==> src/rtl/ir_prefetch_queue_pkg.sv <==
// ir_pkg: instruction field positions, the decoded-field struct and the
// decode function shared by the prefetch queue and the execute stage.
package ir_pkg;

  localparam int INST_W = 18;
  localparam int OP_W   = 7;
  localparam int REG_W  = 3;
  localparam int IMM_W  = 8;
  localparam int ADDR_W = 12;
  localparam int CNT_W  = 3;

  // Opcode sits in the top OP_W bits; rd overlaps the low opcode bits,
  // rs and rs2 follow directly below it.
  localparam int OP_LSB  = INST_W - OP_W;
  localparam int RD_LSB  = OP_LSB;
  localparam int RS_LSB  = RD_LSB - REG_W;
  localparam int RS2_LSB = RS_LSB - REG_W;

  typedef struct packed {
    logic [OP_W-1:0]   op;
    logic [INST_W-1:0] func;
    logic [ADDR_W-1:0] addr;
    logic [IMM_W-1:0]  disp;
    logic [IMM_W-1:0]  offset;
    logic [REG_W-1:0]  rd;
    logic [REG_W-1:0]  rs;
    logic [REG_W-1:0]  rs2;
    logic [IMM_W-1:0]  immed;
    logic [CNT_W-1:0]  count;
  } dec_t;

  // Split a raw instruction into every field view; execute picks the ones
  // its opcode needs.
  function automatic dec_t decode(input logic [INST_W-1:0] inst);
    dec_t d;
    d.op     = inst[INST_W-1 -: OP_W];
    d.func   = inst;
    d.addr   = inst[ADDR_W-1:0];
    d.disp   = inst[IMM_W-1:0];
    d.offset = inst[IMM_W-1:0];
    d.rd     = inst[RD_LSB +: REG_W];
    d.rs     = inst[RS_LSB +: REG_W];
    d.rs2    = inst[RS2_LSB +: REG_W];
    d.immed  = inst[IMM_W-1:0];
    d.count  = inst[CNT_W-1:0];
    return d;
  endfunction

endpackage

==> src/rtl/ir_prefetch_queue_if.sv <==
// Fetch-side and execute-side handshake bundle of the prefetch queue.
//
// Handshake rule (both sides): a transfer happens at a rising edge where
// valid and ready are both 1. A producer holding valid=1 keeps its data
// stable until the transfer; ready may depend on state only, never on the
// same-cycle valid.
interface ir_prefetch_queue_if
  import ir_pkg::*;
#(
  parameter int DEPTH = 4
) ();

  logic                         in_valid_i;
  logic                         in_ready_o;
  logic [INST_W-1:0]            inst_i;
  logic                         out_valid_o;
  logic                         out_ready_i;
  dec_t                         dec_o;
  logic [$clog2(DEPTH+1)-1:0]   level_o;

  // Fetch + execute side driving the queue.
  modport master (
    output in_valid_i, inst_i, out_ready_i,
    input  in_ready_o, out_valid_o, dec_o, level_o
  );

  // The queue itself.
  modport slave (
    input  in_valid_i, inst_i, out_ready_i,
    output in_ready_o, out_valid_o, dec_o, level_o
  );

endinterface

==> src/rtl/ir_prefetch_queue_fifo.sv <==
// ir_fifo: DEPTH x W storage with wrap-bit pointers. Full and empty are
// told apart by the extra pointer MSB; level is the pointer difference.
module ir_fifo #(
  parameter int W     = 18,
  parameter int DEPTH = 4,
  parameter int LW    = $clog2(DEPTH+1)
) (
  input  logic          clk,
  input  logic          rst_n,
  input  logic          flush,
  input  logic          push,
  input  logic          pop,
  input  logic [W-1:0]  din,
  output logic [W-1:0]  head,
  output logic [LW-1:0] level,
  output logic          full,
  output logic          empty
);

  localparam int AW = $clog2(DEPTH);

  logic [W-1:0] mem [DEPTH];
  logic [AW:0]  wr_ptr;
  logic [AW:0]  rd_ptr;
  logic         do_push;
  logic         do_pop;

  assign empty   = (wr_ptr == rd_ptr);
  assign full    = (wr_ptr[AW] != rd_ptr[AW]) && (wr_ptr[AW-1:0] == rd_ptr[AW-1:0]);
  assign level   = LW'(wr_ptr - rd_ptr);
  assign head    = mem[rd_ptr[AW-1:0]];
  assign do_push = push && !full && !flush;
  assign do_pop  = pop && !empty && !flush;

  // Storage write; contents need no reset since empty gates every read.
  always_ff @(posedge clk) begin
    if (do_push) mem[wr_ptr[AW-1:0]] <= din;
  end

  // Pointer update; flush returns both pointers to zero and drops the cycle's push/pop.
  always_ff @(posedge clk or negedge rst_n) begin
    if (!rst_n) begin
      wr_ptr <= '0;
      rd_ptr <= '0;
    end else if (flush) begin
      wr_ptr <= '0;
      rd_ptr <= '0;
    end else begin
      if (do_push) wr_ptr <= wr_ptr + 1'b1;
      if (do_pop)  rd_ptr <= rd_ptr + 1'b1;
    end
  end

endmodule

==> src/rtl/ir_prefetch_queue.sv <==
// ir_prefetch_queue: fetch pushes raw instructions into a DEPTH-entry queue;
// the head is decoded into a registered dec_o with a valid/ready handshake
// toward execute. Field widths come from ir_pkg.
// Build option: define IR_BYPASS_EN to let a push into an empty queue load
// the output register directly (1-edge latency instead of 2).
module ir_prefetch_queue
  import ir_pkg::*;
#(
  parameter int DEPTH = 4
) (
  input  logic                 clk_i,
  input  logic                 rst_ni,
  input  logic                 flush_i,
  ir_prefetch_queue_if.slave   bus
);

  localparam int LW = $clog2(DEPTH+1);

  logic [INST_W-1:0] head;
  logic [LW-1:0]     level;
  logic              full;
  logic              empty;
  logic              load_ok;
  logic              do_push;
  logic              do_load;
  logic              do_byp;
  logic              q_push;
  logic              out_valid_q;
  dec_t              dec_q;

  ir_fifo #(
    .W     (INST_W),
    .DEPTH (DEPTH),
    .LW    (LW)
  ) u_fifo (
    .clk   (clk_i),
    .rst_n (rst_ni),
    .flush (flush_i),
    .push  (q_push),
    .pop   (do_load),
    .din   (bus.inst_i),
    .head  (head),
    .level (level),
    .full  (full),
    .empty (empty)
  );

  assign bus.in_ready_o  = !full;
  assign bus.level_o     = level;
  assign bus.out_valid_o = out_valid_q;
  assign bus.dec_o       = dec_q;

  // Transfer decisions for this cycle; flush cancels every push and pop.
  always_comb begin
    load_ok = !out_valid_q || bus.out_ready_i;
    do_push = bus.in_valid_i && !full && !flush_i;
    do_load = load_ok && !empty && !flush_i;
`ifdef IR_BYPASS_EN
    do_byp  = do_push && empty && load_ok;
`else
    do_byp  = 1'b0;
`endif
    q_push  = do_push && !do_byp;
  end

  // Output register: load from queue head (or bypass), drop valid when
  // consumed with nothing behind it, hold while execute stalls.
  always_ff @(posedge clk_i or negedge rst_ni) begin
    if (!rst_ni) begin
      out_valid_q <= 1'b0;
      dec_q       <= '0;
    end else if (flush_i) begin
      out_valid_q <= 1'b0;
    end else if (do_load) begin
      out_valid_q <= 1'b1;
      dec_q       <= decode(head);
    end else if (do_byp) begin
      out_valid_q <= 1'b1;
      dec_q       <= decode(bus.inst_i);
    end else if (load_ok) begin
      out_valid_q <= 1'b0;
    end
  end

endmodule

==> src/flat_wrapper.sv <==
// flat-port wrapper written by rule: the top's interface ports become plain ports
module ir_prefetch_queue_flat import ir_pkg::*;
#(
  parameter int DEPTH = 4
)
  (clk_i, rst_ni, flush_i, bus_in_valid_i, bus_inst_i, bus_out_ready_i, bus_in_ready_o, bus_out_valid_o, bus_dec_o, bus_level_o);
  ir_prefetch_queue_if #(.DEPTH(DEPTH)) bus_i ();
  input  logic clk_i;
  input  logic rst_ni;
  input  logic flush_i;
  input wire logic [$bits(bus_i.in_valid_i)-1:0] bus_in_valid_i;
  input wire logic [$bits(bus_i.inst_i)-1:0] bus_inst_i;
  input wire logic [$bits(bus_i.out_ready_i)-1:0] bus_out_ready_i;
  output wire logic [$bits(bus_i.in_ready_o)-1:0] bus_in_ready_o;
  output wire logic [$bits(bus_i.out_valid_o)-1:0] bus_out_valid_o;
  output wire logic [$bits(bus_i.dec_o)-1:0] bus_dec_o;
  output wire logic [$bits(bus_i.level_o)-1:0] bus_level_o;
  assign bus_i.in_valid_i = bus_in_valid_i;
  assign bus_i.inst_i = bus_inst_i;
  assign bus_i.out_ready_i = bus_out_ready_i;
  assign bus_in_ready_o = bus_i.in_ready_o;
  assign bus_out_valid_o = bus_i.out_valid_o;
  assign bus_dec_o = bus_i.dec_o;
  assign bus_level_o = bus_i.level_o;
  ir_prefetch_queue #(.DEPTH(DEPTH)) u_core (.clk_i(clk_i), .rst_ni(rst_ni), .flush_i(flush_i), .bus(bus_i));
endmodule
==> config.mk <==
export PLATFORM = asap7
export DESIGN_NAME = ir_prefetch_queue_flat
export DESIGN_NICKNAME = d
export VERILOG_FILES = /design/src/rtl/ir_prefetch_queue_pkg.sv /design/src/rtl/ir_prefetch_queue_if.sv /design/src/rtl/ir_prefetch_queue_fifo.sv /design/src/rtl/ir_prefetch_queue.sv /design/src/flat_wrapper.sv
export SDC_FILE = /design/constraint.sdc
export NUM_CORES = 1
export LEC_CHECK = 0
export ABC_AREA = 1
export BUFFER_PORTS_ARGS = -buffer_cell BUFx2_ASAP7_75t_R
export CELL_PAD_IN_SITES_DETAIL_PLACEMENT = 0
export CELL_PAD_IN_SITES_GLOBAL_PLACEMENT = 2
export CORE_ASPECT_RATIO = 0.5
export CORE_MARGIN = 1.2
export CORE_UTILIZATION = 34
export CORNER = WC
export CTS_CLUSTER_SIZE = 30
export DETAILED_ROUTE_END_ITERATION = 8
export PLACE_DENSITY = 0.82
export SYNTH_ARGS = -nofsm -noshare
export SYNTH_HDL_FRONTEND = slang
export SYNTH_SLANG_ARGS = --single-unit
==> constraint.sdc <==
# times in ps, capacitances in fF
create_clock -name clk_i -period 390 [get_ports clk_i]
set_input_delay 39 -clock clk_i [delete_from_list [all_inputs] [get_ports clk_i]]
set_output_delay 39 -clock clk_i [all_outputs]
set_load 10 [all_outputs]
* Word level (Yosys, flattened, before mapping) *
Memories as Yosys holds them, arrays and structs flattened.
Cells that the tools add are included.

storage, ports and cells
  memories kept = 1
  flip-flop bits (word level) = 80
  logic and storage cells = 49
  input port bits = 23
  bits in writable memories = 72

cells by class
  equal/unequal tests = 3
  add/subtract/negate cells = 3
  reductions and logical operators = 18
  bitwise logic cells = 1
  muxes and demuxes = 10

memories
  name               words  bits a word  rd ports  clocked after memory_dff  wr ports  RTL line                      text
  u_core.u_fifo.mem  4      18           1         0                         1         ir_prefetch_queue_fifo.sv:22  logic [W-1:0] mem [DEPTH];

operator list
  kind                   number
  $mux W73               1
  $mux W3                4
  $logic_and A1 B1 Y1    9
  $add A3 B1 Y3 const B  2
  $mux W1                5
  $logic_not A1 Y1       4
  $reduce_bool A2 Y1     2
  $eq A3 B3 Y1           1
  $reduce_bool A3 Y1     1
  $sub A3 B3 Y3          1
  $eq A2 B2 Y1           1
  $reduce_and A2 Y1      1
  $logic_or A1 B1 Y1     1
  $ne A1 B1 Y1           1
  $not A1 Y1             1

* Longest topological paths before layout *
Gate-level depths: netlist of the first run.

  depth after elaboration = 9
  depth in mapped cells = 8
  mapped depth without buffers = 6

* Hierarchy *
From an unflattened synthesis of the first run, not the netlist that was laid out.

unflattened totals
  cells, all modules = 712
  area, all modules = 91.067 um2

by module, submodules not included
  module             sequential area each (um2)  cells an instance  area each (um2)  instances
  ir_fifo            23.270                      550                69.794           1
  ir_prefetch_queue  7.203                       162                21.272           1

* Worst setup path before layout of the first run *
Ideal clock, no wire load.

  path kind = reg2reg
  start point = register u_core.u_fifo.wr_ptr[0]
  end point = register u_core.u_fifo.wr_ptr[2]
  slack = -70.5 ps
  path buffers = 3
  cell stages (with the launch flop) = 9
  period minus slack after synthesis = 460.5 ps
  arrival time = 421.2 ps
  data required time = 350.7 ps
  cell sequence = DFFASRHQNx1 -> BUFx6f -> XOR2x2 -> NOR2x1 -> AOI21x1 -> BUFx5 -> BUFx6f -> NAND2x1 -> OAI21x1

between the ends
  longest elaborated chain between the ends = 8
  elaborated cells on any way between the ends = 11

RTL lines
  what                               RTL line                                               text
  start, declared                    ir_prefetch_queue_fifo.sv:23                           logic [AW:0] wr_ptr;
  start signal, assigned             ir_prefetch_queue_fifo.sv:49                           if (do_push) wr_ptr <= wr_ptr + 1'b1;
  $eq A2 B2 Y1                       ir_prefetch_queue_fifo.sv:29                           assign full = (wr_ptr[AW] != rd_ptr[AW]) && (wr_ptr[AW-1:0] == rd_ptr[AW-1:0]);
  $logic_and A1 B1 Y1                ir_prefetch_queue_fifo.sv:29
  $logic_not A1 Y1                   ir_prefetch_queue_fifo.sv:32, ir_prefetch_queue.sv:56
  $logic_and A1 B1 Y1 (2 in series)  ir_prefetch_queue.sv:56                                do_push = bus.in_valid_i && !full && !flush_i;
  $logic_and A1 B1 Y1 (2 in series)  ir_prefetch_queue_fifo.sv:32                           assign do_push = push && !full && !flush;
  $reduce_bool A2 Y1 (no line)       --

Several ways; a longest one is shown, not always the timed one. The select of a mux whose other input is x is not followed.
A chain may end at the register's enable or synchronous reset.

* Final worst setup path of the first run *
  start point = register u_core.u_fifo.wr_ptr[1]
  end point = memory u_core.u_fifo.mem[0][8]

between the ends
  longest elaborated chain between the ends = 9

RTL lines
  what                               RTL line                                               text
  $eq A2 B2 Y1                       ir_prefetch_queue_fifo.sv:29
  $logic_and A1 B1 Y1                ir_prefetch_queue_fifo.sv:29
  $logic_not A1 Y1                   ir_prefetch_queue_fifo.sv:32, ir_prefetch_queue.sv:56
  $logic_and A1 B1 Y1 (2 in series)  ir_prefetch_queue.sv:56
  $logic_and A1 B1 Y1 (2 in series)  ir_prefetch_queue_fifo.sv:32
  $mux W1                            ir_prefetch_queue_fifo.sv:37                           if (do_push) mem[wr_ptr[AW-1:0]] <= din;
  $mux W1 (implied by the code)      ir_prefetch_queue_fifo.sv:37
  end, declared                      ir_prefetch_queue_fifo.sv:22

Several ways; a longest one is shown, not always the timed one.

==> results.md, run 1 <==
Outcome:
- The run finished, with violations left.
- The final reports fail on negative setup slack.

Final layout:
- For this run, the share of the core covered by cells in the final layout is 0.429.
- The relative area change from synthesis to final layout is 23.8%.
- The repair_antennas step left the layout with diodes totalling 0.
- The layout cell share with drive strength beyond 1 is 0.354.
- The final layout contains a little over 800 nets.

Setup path:
- The critical path in this run is classified as reg2reg.
- Data on the critical path arrives at its endpoint at 493 ps.
- The cell type with the highest occurrence count on the critical path is BUFx6f_ASAP7_75t_R.
- The buffer and inverter count on the worst path is 4.
- The critical path required time is approximately 450 ps.
- The kind of start point of the critical path is a flip-flop.
- The critical path goes through BUFx3 > XOR2x2 > NOR2x2 > BUFx6f > AOI21x1 > BUFx6f > BUFx12f > NAND3x2 > NAND2x1.
- Broken down by cell family, the worst path's largest delay share belongs to buffers and inverters.
- The delay contributed by the slowest stage of the critical path is roughly 100 ps.
- In this run the worst path has a maximum fanout of 8.
- The element type at the critical path end is a flip-flop.
- For this design, the slowest cell found on the critical path is DFFASRHQNx1_ASAP7_75t_R.

Job:
- The number of maximum-capacitance constraint violations is 0.

Global route:
- The overall global routing resource usage is 0.0675.
- For this run the aggregate overflow at the end of global routing stands at 0.
- The via count of the first global-routing pass is between 5000 and 6000.
- The first global-routing pass estimated 2840 um of wire.
- The largest net degree at the start of global routing is 26.

Route:
- The average wire length per cell after detail routing is about 2.1 um.
- The routed layout has 5787 vias.
- In the routed design, unresolved DRC markers number 0.
- The routed design has between 1500 and 2000 um of wire.
- The first TritonRoute pass finished after 4 iterations.
- The number of design-rule violations left by the first detailed-router iteration is 105.
- The post-route M2 wirelength is 838 um.
- The M3 wire length is approximately 830 um.
- The highest layer used for signal routing is M5.
- In the routed layout, each cell is associated on average with a via count of between 6 and 7.
- In the detailed route, the total length drawn on M4 is 141 um.
- The detail route stage leaves a number of antenna-violating nets equal to 0.

Timing:
- The number of endpoints with negative hold slack in the final report came to 0.
- Timing would allow up to 2310 MHz.
- The setup TNS after final layout is -3259 ps.
- At the pin with the least slew margin, the transition time is roughly 170 ps.
- The clock period minus final worst setup slack is 433 ps.
- Setup slack on the critical path of the routed design comes to -43.2 ps.
- On the final layout, the worst clock skew is slightly below 7 ps.
- The worst slew slack as a fraction of its limit is 0.463.
- The count of final setup violators is 101.
- The portion of the clock cycle consumed by the worst path in the final layout is 1.11.
- The count of pins over their slew limit was 0.
- Setup repair after global routing could not meet its margin everywhere.

Placed design:
- The total half-perimeter wirelength after legalization and detailed placement is roughly 1400 um.
- At the end of routability-driven placement, the weighted congestion stood at around 0.54.
- The pre-CTS setup slack is -8.34 ps.
- The number of buffers added on ports is 100.

Clock network:
- Counting the buffers created by CTS gives 9.
- TritonCTS built the clock tree.
- The root cell of the clock tree is BUFx8_ASAP7_75t_R.
- The clock transition time at the flip-flop clock pins of the worst setup and hold paths is roughly 31 ps.
- The clock net sink count is 97.
- The number of buffers between clock root and the deepest sink is 2.
- The later pin in the worst-skew pair is clocked with a latency of 81 ps.
- The deepest level of the CTS H-tree is 3.

Floorplan:
- After floorplanning, the core was sized to cover approximately 250 um^2.
- The die boundary height is 13.7 um.
- Row generation in the floorplan step produced 41 rows.
- For this configuration, the core starts out at a cell density of 0.347.
- The die boundary width is roughly 25 um.
- The top-level port count is 101.
- The die area is roughly 340 um^2.

Power and ir drop:
- The switching portion of total power is 0.506.
- The share of total power dissipated in sequential elements is 0.241.
- The cell area power density is 18100 mW/mm^2.
- The total power is 0.00192 W.
- The cell-internal power is around 0.00095 W.
- The share of total power in combinational logic is 0.664.
- The worst vdd rail ir drop is 6.05 mV.
- The share of total power dissipated in the clock network is 0.095.
- The static leakage is 1140 nW.
- In this run the power spent charging and discharging nets is 0.000974 W.

Synth:
- The synthesized netlist occupies a cell area of 86.1 um^2.
- The synthesis-stage register bit count is 97.
- The fraction of the yosys area taken by sequential cells is 0.354.
- Synthesis produced a netlist whose cell count is 681.
- A synthesized cell averages around 0.13 um^2.
- The number of different library cells in the post-synthesis netlist is 21.
- The total of warnings raised by yosys is 1.

Min path:
- The worst hold path belongs to the class in2reg.
## registers in the layout (all words and copies together), names as in the netlist
register / flops
u_core.u_fifo.mem: 72
u_core.bus.out_valid_o: 1
u_core.bus.dec_o: 18
u_core.u_fifo.rd_ptr: 3
u_core.u_fifo.wr_ptr: 3
## final cells by class
type                    count  area, um^2
clock buffers              12        2.33
clock inverters             4       0.365
multi-input cells         367        46.2
tie cells                  25        1.09
fillers                  1213         142
well taps                  82        2.39
inverters                 103        4.67
flip-flops and latches     97        30.5
repair buffers            188        19.1
## power by group through the flow
| stage | registers, W | clock network [W] | logic [W] |
|---|---|---|---|
| floorplan | 0.000471 | 0 | 0.00102 |
| global placement | 0.000474 | 0 | 0.00117 |
| detailed placement | 0.000475 | 0 | 0.00118 |
| CTS | 0.000465 | 0.000185 | 0.00123 |
| global route | 0.000471 | 0.000191 | 0.00133 |
| finish | 0.000465 | 0.000182 | 0.00128 |
## routing by layer
layer / vias up / global-route usage
M5: 0 / 0.0192
M4: 83 / 0.0174
M6: 0 / 0
M1: 2249 / -
M3: 268 / 0.122
M7: - / 0
M2: 3187 / 0.172
## worst min-delay path: stages
cell and delay [ps]:
BUFx2_ASAP7_75t_R 33, NAND3x1_ASAP7_75t_R 25, NAND2x1_ASAP7_75t_R 11
## cells in the final DEF (no fill, tap or decap), types with 18 or more instances in the layout
cell                     instances
NAND3x2_ASAP7_75t_R             20
AOI21x1_ASAP7_75t_R             21
TIEHIx1_ASAP7_75t_R             25
AND2x2_ASAP7_75t_R              19
NAND2x1_ASAP7_75t_R             75
OAI21x1_ASAP7_75t_R             81
AO21x1_ASAP7_75t_R              37
DFFASRHQNx1_ASAP7_75t_R         25
DFFHQNx1_ASAP7_75t_R            72
BUFx2_ASAP7_75t_R              125
AOI22x1_ASAP7_75t_R             18
BUFx6f_ASAP7_75t_R              29
NOR2x2_ASAP7_75t_R              19
NAND3x1_ASAP7_75t_R             52
INVx1_ASAP7_75t_R               97
## cell families (layout without fill, tap and decap cells)
kind of cell,count (synthesis),after routing,synth area share
xor gates and xnor gates,8,8,0.0149
DFF,97,97,0.354
other,1,25,0.000508
and+or+nand+nor,201,201,0.267
AOI/OAI and AO/OA,157,157,0.206
buffers and inverters,216,307,0.155
adders and majority gates,1,1,0.00237
## worst paths after layout
| kind | slack [ps] | cells past startpoint | endpoint | startpoint |
|---|---|---|---|---|
| worst max-delay path | -43 | 9 | u_core.u_fifo.mem[0][8] | u_core.u_fifo.wr_ptr[1] |
| worst min-delay path | 4 | 3 | u_core.u_fifo.mem[1][16] | bus_inst_i[16] |
| worst min register to register | 93 | 3 | u_core.u_fifo.mem[1][2] | u_core.u_fifo.mem[1][2] |
| min in group asynchronous | 10 | 2 | u_core.bus.dec_o[46] | rst_ni |
| max in group asynchronous | 341 | 2 | u_core.bus.dec_o[11] | rst_ni |
| worst max register to register | -43 | 9 | u_core.u_fifo.mem[0][8] | u_core.u_fifo.wr_ptr[1] |
## synthesized netlist by cell type
master	n	area, um^2
AND2x2_ASAP7_75t_R	19	1.66
AO21x1_ASAP7_75t_R	37	3.24
AOI21x1_ASAP7_75t_R	21	2.45
AOI22x1_ASAP7_75t_R	18	2.62
BUFx2_ASAP7_75t_R	103	7.51
BUFx3_ASAP7_75t_R	3	0.262
BUFx5_ASAP7_75t_R	1	0.117
BUFx6f_ASAP7_75t_R	6	0.875
DFFASRHQNx1_ASAP7_75t_R	25	9.48
DFFHQNx1_ASAP7_75t_R	72	21.0
FAx1_ASAP7_75t_R	1	0.204
INVx1_ASAP7_75t_R	100	4.37
INVx2_ASAP7_75t_R	3	0.175
NAND2x1_ASAP7_75t_R	81	7.09
NAND3x1_ASAP7_75t_R	72	11.5
NOR2x1_ASAP7_75t_R	26	2.27
NOR2x2_ASAP7_75t_R	3	0.437
OAI21x1_ASAP7_75t_R	81	9.45
TIEHIx1_ASAP7_75t_R	1	0.0437
XNOR2x2_ASAP7_75t_R	6	0.962
XOR2x2_ASAP7_75t_R	2	0.321
## repair_timing
item / CTS / global route
hold endpoints to repair: 26 / 0
pin swaps: 10 / 23
hold buffers: 2 / 0
gates cloned: 0 / 2
setup buffers: 8 / 7
gates resized for setup: 50 / 58
setup endpoints to repair: 34 / 101
## stage by stage
step                area [um^2]  std cells  hold WS [ps]
global route                107        878          3.74
detailed placement         95.4        843          79.7
floorplan                  87.7        705          10.8
CTS                         102        869         0.568
global placement           95.4        843          78.8
finish                      107        878          4.26
Note: power is estimated with default switching activity, not from simulation.
==> inputs of run 2 (changes only) <==
--- a/config.mk
+++ b/config.mk
@@ -11,11 +11,12 @@
 export CELL_PAD_IN_SITES_GLOBAL_PLACEMENT = 2
 export CORE_ASPECT_RATIO = 0.5
 export CORE_MARGIN = 1.2
-export CORE_UTILIZATION = 34
+export CORE_UTILIZATION = 35
 export CORNER = WC
+export CTS_BUF_LIST = BUFx4_ASAP7_75t_R
 export CTS_CLUSTER_SIZE = 30
 export DETAILED_ROUTE_END_ITERATION = 8
-export PLACE_DENSITY = 0.82
+export PLACE_DENSITY = 0.84
 export SYNTH_ARGS = -nofsm -noshare
 export SYNTH_HDL_FRONTEND = slang
 export SYNTH_SLANG_ARGS = --single-unit
==> run 2 against run 1 <==
Net effect: count of clock-buffer cells in the layout shrank 3; combinational power is essentially flat; the flow still finishes with violations (negative setup slack); routed wire length grew 5.3%.
==> results.md, run 2 (synthesized netlist as in run 1, its figures left out) <==
Clock network:
- For this design, the sink count on the clock tree is between 90 and 100.
- The deepest level of the CTS H-tree is 3.
- Clock-pin slew was measured on the worst setup and hold paths at 45 ps.
- The root buffer cell chosen for the clock tree is BUFx4_ASAP7_75t_R.
- The clock reaches the later pin of the worst-skew pair after approximately 100 ps.
- The number of buffers inserted during clock tree synthesis is 9.
- The number of buffers between clock root and the deepest sink is 2.
- The TritonCTS clock tree is done.

Route:
- The number of design-rule violations left by the first detailed-router iteration is 96.
- In this run the remaining antenna-violating nets after routing total 0.
- The average wire length per cell after detail routing is 2.18 um.
- The final routed wirelength across all metal layers is 1970 um.
- The post-detailed-route DRC marker count is 0.
- After detailed routing, the number of vias per cell comes to 6.60.
- The final route contains roughly 6000 vias.
- The length of the first detailed-routing pass in iterations is 3.

Job:
- Across the run, the number of max-cap violations was 0.

Floorplan:
- The die area is 332 um^2.
- The die is approximately 13 um tall.
- The initial utilization of the core area, before any placement, comes to 0.361.
- The die boundary width is 24.6 um.
- The number of rows created at floorplan is 40.
- The top-level port count is 101.
- The core box area is 239 um^2.

Timing:
- The worst slew slack as a fraction of its limit is 0.438.
- At the pin with the least slew margin, the transition time is 180 ps.
- The number of endpoints with negative hold slack in the final report is 0.
- Setup violations remaining at the end of the flow were counted as 101.
- Counting I/O delays and the setup requirement, the final critical path takes 457 ps.
- For the final routed database, the setup TNS stands at -5427 ps.
- The count of pins over their slew limit is 0.
- Setup slack on the critical path of the routed design comes to -67.3 ps.
- Setup repair after global routing could not meet its margin everywhere.
- Static timing analysis puts the maximum clock frequency at 2190 MHz.
- The worst setup skew after layout is roughly 8.5 ps.
- The portion of the clock cycle consumed by the worst path in the final layout is 1.17.

Placed design:
- The global placement routability congestion is 0.537.
- The total half-perimeter wirelength after legalization and detailed placement is approximately 1400 um.
- The number of placed instances, taps included, is 830.
- The number of buffers added on ports is 100.
- The pre-CTS setup slack is -16.0 ps.
- After detailed placement, the total cell area comes to 93.8 um^2.

Outcome:
- The final reports fail on negative setup slack.
- The flow ran to the end, but the final reports show violations.

Power and ir drop:
- The worst-case IR drop observed on VDD is 17.0 mV.
- The static leakage is about 1200 nW.
- The cell area power density is 17400 mW/mm^2.
- After layout, the design draws a total of between 0.0015 and 0.002 W.

Min path:
- The type of the worst min-delay path is in2async.

Final layout:
- The final layout net count is 842.
- In the final layout, the share of cells above drive strength 1 is 0.368.
- The register with the most flip-flops in the layout has 72 of them.
- 0 antenna diodes ended up in the layout.
- The relative area change from synthesis to final layout is 25.4%.
- Leaving out fill and tap cells, the most frequent cell in the layout is BUFx2_ASAP7_75t_R.
- In the layout the commonest cells are 149 x BUFx2_ASAP7_75t_R, 97 x INVx1_ASAP7_75t_R, 81 x OAI21x1_ASAP7_75t_R, 76 x NAND2x1_ASAP7_75t_R, 72 x DFFHQNx1_ASAP7_75t_R.
- The final non-filler cell total is roughly 900.
- The finished cells cover 108 um^2.

Setup path:
- STA classifies the critical path endpoint as a flip-flop.
- Along the worst path, the maximum fanout reaches 8.
- The class of the most critical setup path is reg2reg.
- Data on the critical path is required at its endpoint by 468 ps.
- STA puts the critical path data arrival time at approximately 540 ps.
- STA classifies the critical path startpoint as a flip-flop.

Global route:
- The overall global routing resource usage is 0.0701.
- The overall overflow remaining after global route is 0.
- The via count of the first global-routing pass is 5250.
- The largest net degree at the start of global routing is 26.
- The first-pass GRT wire length is 2920 um.
-- run 2: path summary, 6_finish.rpt --
check	startpoint	to	slack, ps	depth (start not counted)
worst max register to register	u_core.u_fifo.rd_ptr[0]	u_core.u_fifo.mem[0][5]	-67	10
worst min-delay path	rst_ni	u_core.bus.dec_o[17]	7	3
worst min register to register	u_core.u_fifo.mem[1][1]	u_core.u_fifo.mem[1][1]	92	3
min in group clk_i	bus_inst_i[7]	u_core.u_fifo.mem[1][7]	8	4
worst max-delay path	u_core.u_fifo.rd_ptr[0]	u_core.u_fifo.mem[0][5]	-67	10
max in group asynchronous	rst_ni	u_core.bus.dec_o[0]	332	3
-- run 2: power by group --
| part | switching, W | internal (W) |
|---|---|---|
| Sequential | 0.0000420 | 0.000422 |
| Combinational | 0.000852 | 0.000437 |
| Clock | 0.0000856 | 0.0000414 |
-- run 2: area by class of cell --
class | count | area [um^2]
clock buffer | 9 | 0.919
clock inverter | 7 | 0.671
fill | 1190 | 131
inverter | 103 | 4.59
multi-input combinational | 367 | 45.7
sequential | 97 | 30.5
tap | 80 | 2.33
tie | 25 | 1.09
timing repair buffer | 215 | 22.1
-- run 2: per-layer routing --
layer	vias up	global-route usage	wire length [um]
M7	-	0	0
M6	0	0	0
M5	0	0.0195	68
M4	76	0.0144	156
M3	313	0.121	848
M2	3261	0.188	899
M1	2306	-	-
-- run 2: critical path, stage by stage, from the launching register on --
cell and delay (ps):
DFFASRHQNx1_ASAP7_75t_R 108, BUFx3_ASAP7_75t_R 41, XOR2x2_ASAP7_75t_R 57, NOR2x2_ASAP7_75t_R 24, BUFx6f_ASAP7_75t_R 29, AOI21x1_ASAP7_75t_R 20, BUFx6f_ASAP7_75t_R 40, BUFx12f_ASAP7_75t_R 36
BUFx12f_ASAP7_75t_R 36, NAND3x1_ASAP7_75t_R 17, NAND2x1_ASAP7_75t_R 20
-- run 2: metrics by stage --
| step | hold slack, ps | utilization |
|---|---|---|
| global route | 1.82 | 0.453 |
| global placement | 78.9 | 0.393 |
| detailed placement | 79.5 | 0.393 |
| finish | 6.82 | 0.453 |
| floorplan | 10.8 | - |
| CTS | 0.964 | 0.422 |
-- run 2: repair_timing --
action,4_1_cts,5_1_grt
endpoints found under the hold margin,98,0
endpoints found under the setup margin,87,101
resized for setup,53,92
pin swaps,11,23
setup buffers,17,8
gates cloned,3,9
hold buffers,22,0
==> inputs of run 3 (changes only) <==
--- a/config.mk
+++ b/config.mk
@@ -16,7 +16,7 @@
 export CTS_BUF_LIST = BUFx4_ASAP7_75t_R
 export CTS_CLUSTER_SIZE = 30
 export DETAILED_ROUTE_END_ITERATION = 8
-export PLACE_DENSITY = 0.84
+export PLACE_DENSITY_LB_ADDON = 0.1
 export SYNTH_ARGS = -nofsm -noshare
 export SYNTH_HDL_FRONTEND = slang
 export SYNTH_SLANG_ARGS = --single-unit
==> run 3 against run 2 <==
Net effect: the flow still finishes with violations (negative setup slack); first-iteration DRC count shrank 9.4%; critical path type unchanged; total power grew 1.7%; non-clock buffer count grew 2; largest cell class unchanged.
==> results.md, run 3 (synthesized netlist as in run 1, its figures left out) <==
Outcome:
- The flow ran to the end, but the final reports show violations.
- The checks that failed: negative setup slack.

Clock network:
- The tree is rooted in a BUFx4_ASAP7_75t_R.
- TritonCTS built the clock tree.
- The clock transition time at the flip-flop clock pins of the worst setup and hold paths is between 40 and 50 ps.
- The number of buffers between clock root and the deepest sink is 2.
- Clock tree synthesis found a total of 97 sinks.
- The deepest level of the CTS H-tree is 3.
- The later pin in the worst-skew pair is clocked with a latency of 99 ps.
- The number of buffers inserted during clock tree synthesis is 9.

Floorplan:
- The die is 24.6 um wide.
- The core region is 239 um^2.
- The initial utilization of the core area, before any placement, comes to 0.361.
- roughly 100 I/O pins were placed.
- The number of rows created at floorplan is 40.
- From bottom edge to top edge, the die measures between 10 and 15 um.
- The die area is 332 um^2.

Placed design:
- The number of buffers added on ports is 100.
- The global placement routability congestion is ~0.55.
- Detailed placement ended at an HPWL of 1620 um.

Route:
- The average wire length per cell after detail routing is 2.37 um.
- The number of design-rule violations left by the first detailed-router iteration is 87.
- The length of the first detailed-routing pass in iterations is 4.
- For this block, the routed nets add up to 2140 um of wire.
- The routed design uses 134 um of M4 wire.
- The M3 wire length is 803 um.
- The final route contains ~6000 vias.
- The post-detailed-route DRC marker count is 0.
- The post-route M2 wirelength is 1150 um.
- The detail route stage leaves a number of antenna-violating nets equal to 0.
- After detailed routing, the number of vias per cell comes to ~6.6.

Power and ir drop:
- The fraction of power consumed by sequential logic is 0.242.
- The share of total power dissipated in the clock network is 0.063.
- Summed over all cells, the static leakage comes to 1170 nW.
- For this design the total switching power over the nets is 0.000992 W.
- The cell area power density is between 15000 and 20000 mW/mm^2.
- Of the total power, the share spent switching nets is 0.519.
- The share of total power dissipated in combinational logic is 0.695.
- The total power is 0.00191 W.
- The worst-case IR drop observed on VDD is ~17 mV.
- The internal power of the cells totals just over 0.0009 W.

Timing:
- The clock period minus final worst setup slack is between 400 and 500 ps.
- At the pin with the least slew margin, the transition time is ~180 ps.
- The count of pins over their slew limit was 0.
- The setup TNS after final layout is -5335 ps.
- Across the routed clock network, the largest skew measured is 7.37 ps.
- Setup repair after global routing could not meet its margin everywhere.
- The maximum clock frequency is between 2000 and 2500 MHz.
- The worst slew slack as a fraction of its limit is 0.452.
- Of the available clock period, the critical path in the final layout requires 1.17.
- The number of endpoints with negative hold slack in the final report is 0.
- Once routing completed, OpenROAD measured the worst setup slack at -66.6 ps.
- The count of final setup violators is 101.

Final layout:
- The layout cell share with drive strength beyond 1 is 0.385.
- The commonest non-fill, non-tap cell in the layout is BUFx2_ASAP7_75t_R.
- After filler insertion, the fill cell instance count of the layout stands at around 1200.
- The multi-input combinational cells in the finished layout cover a total of 47.6 um^2.
- The top cell types in the final layout, fill and taps aside, are 150 x BUFx2_ASAP7_75t_R, 98 x INVx1_ASAP7_75t_R, 81 x OAI21x1_ASAP7_75t_R, 75 x NAND2x1_ASAP7_75t_R, 72 x DFFHQNx1_ASAP7_75t_R.
- The final layout net count is 844.
- The number of flip-flops in the largest register is 72.
- The area growth from synthesis to layout is 27.2%.
- The repair_antennas step left the layout with diodes totalling 0.
- Registers take around 30 um^2.

Setup path:
- In this run the worst path has a maximum fanout of 6.
- The critical path is of the reg2reg type.
- The kind of start point of the critical path is a flip-flop.
- For the worst setup path, the data required time is 460 ps.
- At the worst endpoint, the arrival time is 527 ps.
- STA classifies the critical path endpoint as a flip-flop.

Global route:
- Global routing finished with a remaining overflow of 0.
- The overall global routing resource usage is 0.0801.
- The via count of the first global-routing pass is 5282.
- The largest net degree at the start of global routing is 26.
- The first global-routing pass estimated 3230 um of wire.

Min path:
- The type of the worst min-delay path is in2async.

Job:
- Across the run, the number of max-cap violations was 0.
-- run 3: cell count changes in the layout (fill, tap and decap cells not counted), moves of 2 or more --
cell | previous run | this run
NAND3x1_ASAP7_75t_R | 53 | 39
NAND3x2_ASAP7_75t_R | 19 | 33
BUFx6f_ASAP7_75t_R | 26 | 30
BUFx12f_ASAP7_75t_R | 22 | 19
INVx2_ASAP7_75t_R | 6 | 9
INVx4_ASAP7_75t_R | 3 | 0
BUFx4_ASAP7_75t_R | 9 | 11
INVx6_ASAP7_75t_R | 2 | 0
-- run 3: layout make-up --
cell class / instances / share of cell area
timing repair buffer: 217 / 0.201
tap: 80 / 0.0213
clock buffer: 11 / 0.0103
sequential: 97 / 0.278
clock inverter: 5 / 0.00266
inverter: 103 / 0.0420
tie: 25 / 0.00999
multi-input combinational: 367 / 0.435
-- run 3: timing repair --
| item | in CTS | in global routing |
|---|---|---|
| endpoints found under the setup margin | 98 | 101 |
| setup buffers | 18 | 4 |
| gates cloned | 5 | 2 |
| hold buffers | 23 | 0 |
| gates resized for setup | 78 | 56 |
| hold endpoints to repair | 98 | 0 |
| pin swaps | 14 | 31 |
-- run 3: final timing paths --
| check | from | to | slack [ps] | cells after the start |
|---|---|---|---|---|
| worst max-delay path | u_core.u_fifo.rd_ptr[0] | u_core.bus.dec_o[14] | -67 | 11 |
| worst min-delay path | rst_ni | u_core.bus.dec_o[30] | 8 | 3 |
| worst max register to register | u_core.u_fifo.rd_ptr[0] | u_core.bus.dec_o[14] | -67 | 11 |
| worst min register to register | u_core.u_fifo.mem[0][1] | u_core.u_fifo.mem[0][1] | 92 | 3 |
| max in group asynchronous | rst_ni | u_core.bus.dec_o[12] | 333 | 3 |
| min in group clk_i | bus_inst_i[14] | u_core.u_fifo.mem[3][14] | 12 | 4 |
-- run 3: worst max-delay path, cell delays in order (launching register included) --
cell	delay, ps
DFFASRHQNx1_ASAP7_75t_R	108
BUFx3_ASAP7_75t_R	40
XOR2x2_ASAP7_75t_R	56
NOR2x2_ASAP7_75t_R	21
BUFx6f_ASAP7_75t_R	28
BUFx6f_ASAP7_75t_R	24
AOI21x1_ASAP7_75t_R	19
BUFx6f_ASAP7_75t_R	40
BUFx6f_ASAP7_75t_R	31
BUFx12f_ASAP7_75t_R	26
NOR2x2_ASAP7_75t_R	13
AOI21x1_ASAP7_75t_R	19
-- run 3: power by group through the flow --
stage	sequential [W]	clock [W]	combinational [W]
global placement	0.000478	0	0.00120
floorplan	0.000471	0	0.00102
finish	0.000464	0.000120	0.00133
global route	0.000471	0.000130	0.00138
CTS	0.000465	0.000123	0.00128
detailed placement	0.000478	0	0.00120
-- run 3: per-stage QoR --
stage / utilization / instances / hold slack, ps / cell area (um^2) / setup WS [ps]
floorplan: - / 705 / 10.8 / 87.7 / -47.3
global placement: 0.399 / 840 / 80.2 / 95.1 / -20.8
detailed placement: 0.399 / 840 / 80.8 / 95.1 / -20.7
CTS: 0.440 / 900 / 2.54 / 105 / -66.9
global route: 0.459 / 905 / 3.85 / 109 / -84.4
finish: 0.459 / 905 / 8.47 / 109 / -66.6
-- run 3: routing by layer --
| metal | track usage | vias up | share of wire |
|---|---|---|---|
| M3 | 0.118 | 258 | 0.37 |
| M1 | - | 2295 | - |
| M4 | 0.0238 | 62 | 0.063 |
| M7 | 0 | - | 0 |
| M5 | 0.0168 | 0 | 0.024 |
| M2 | 0.236 | 3341 | 0.54 |
| M6 | 0 | 0 | 0 |
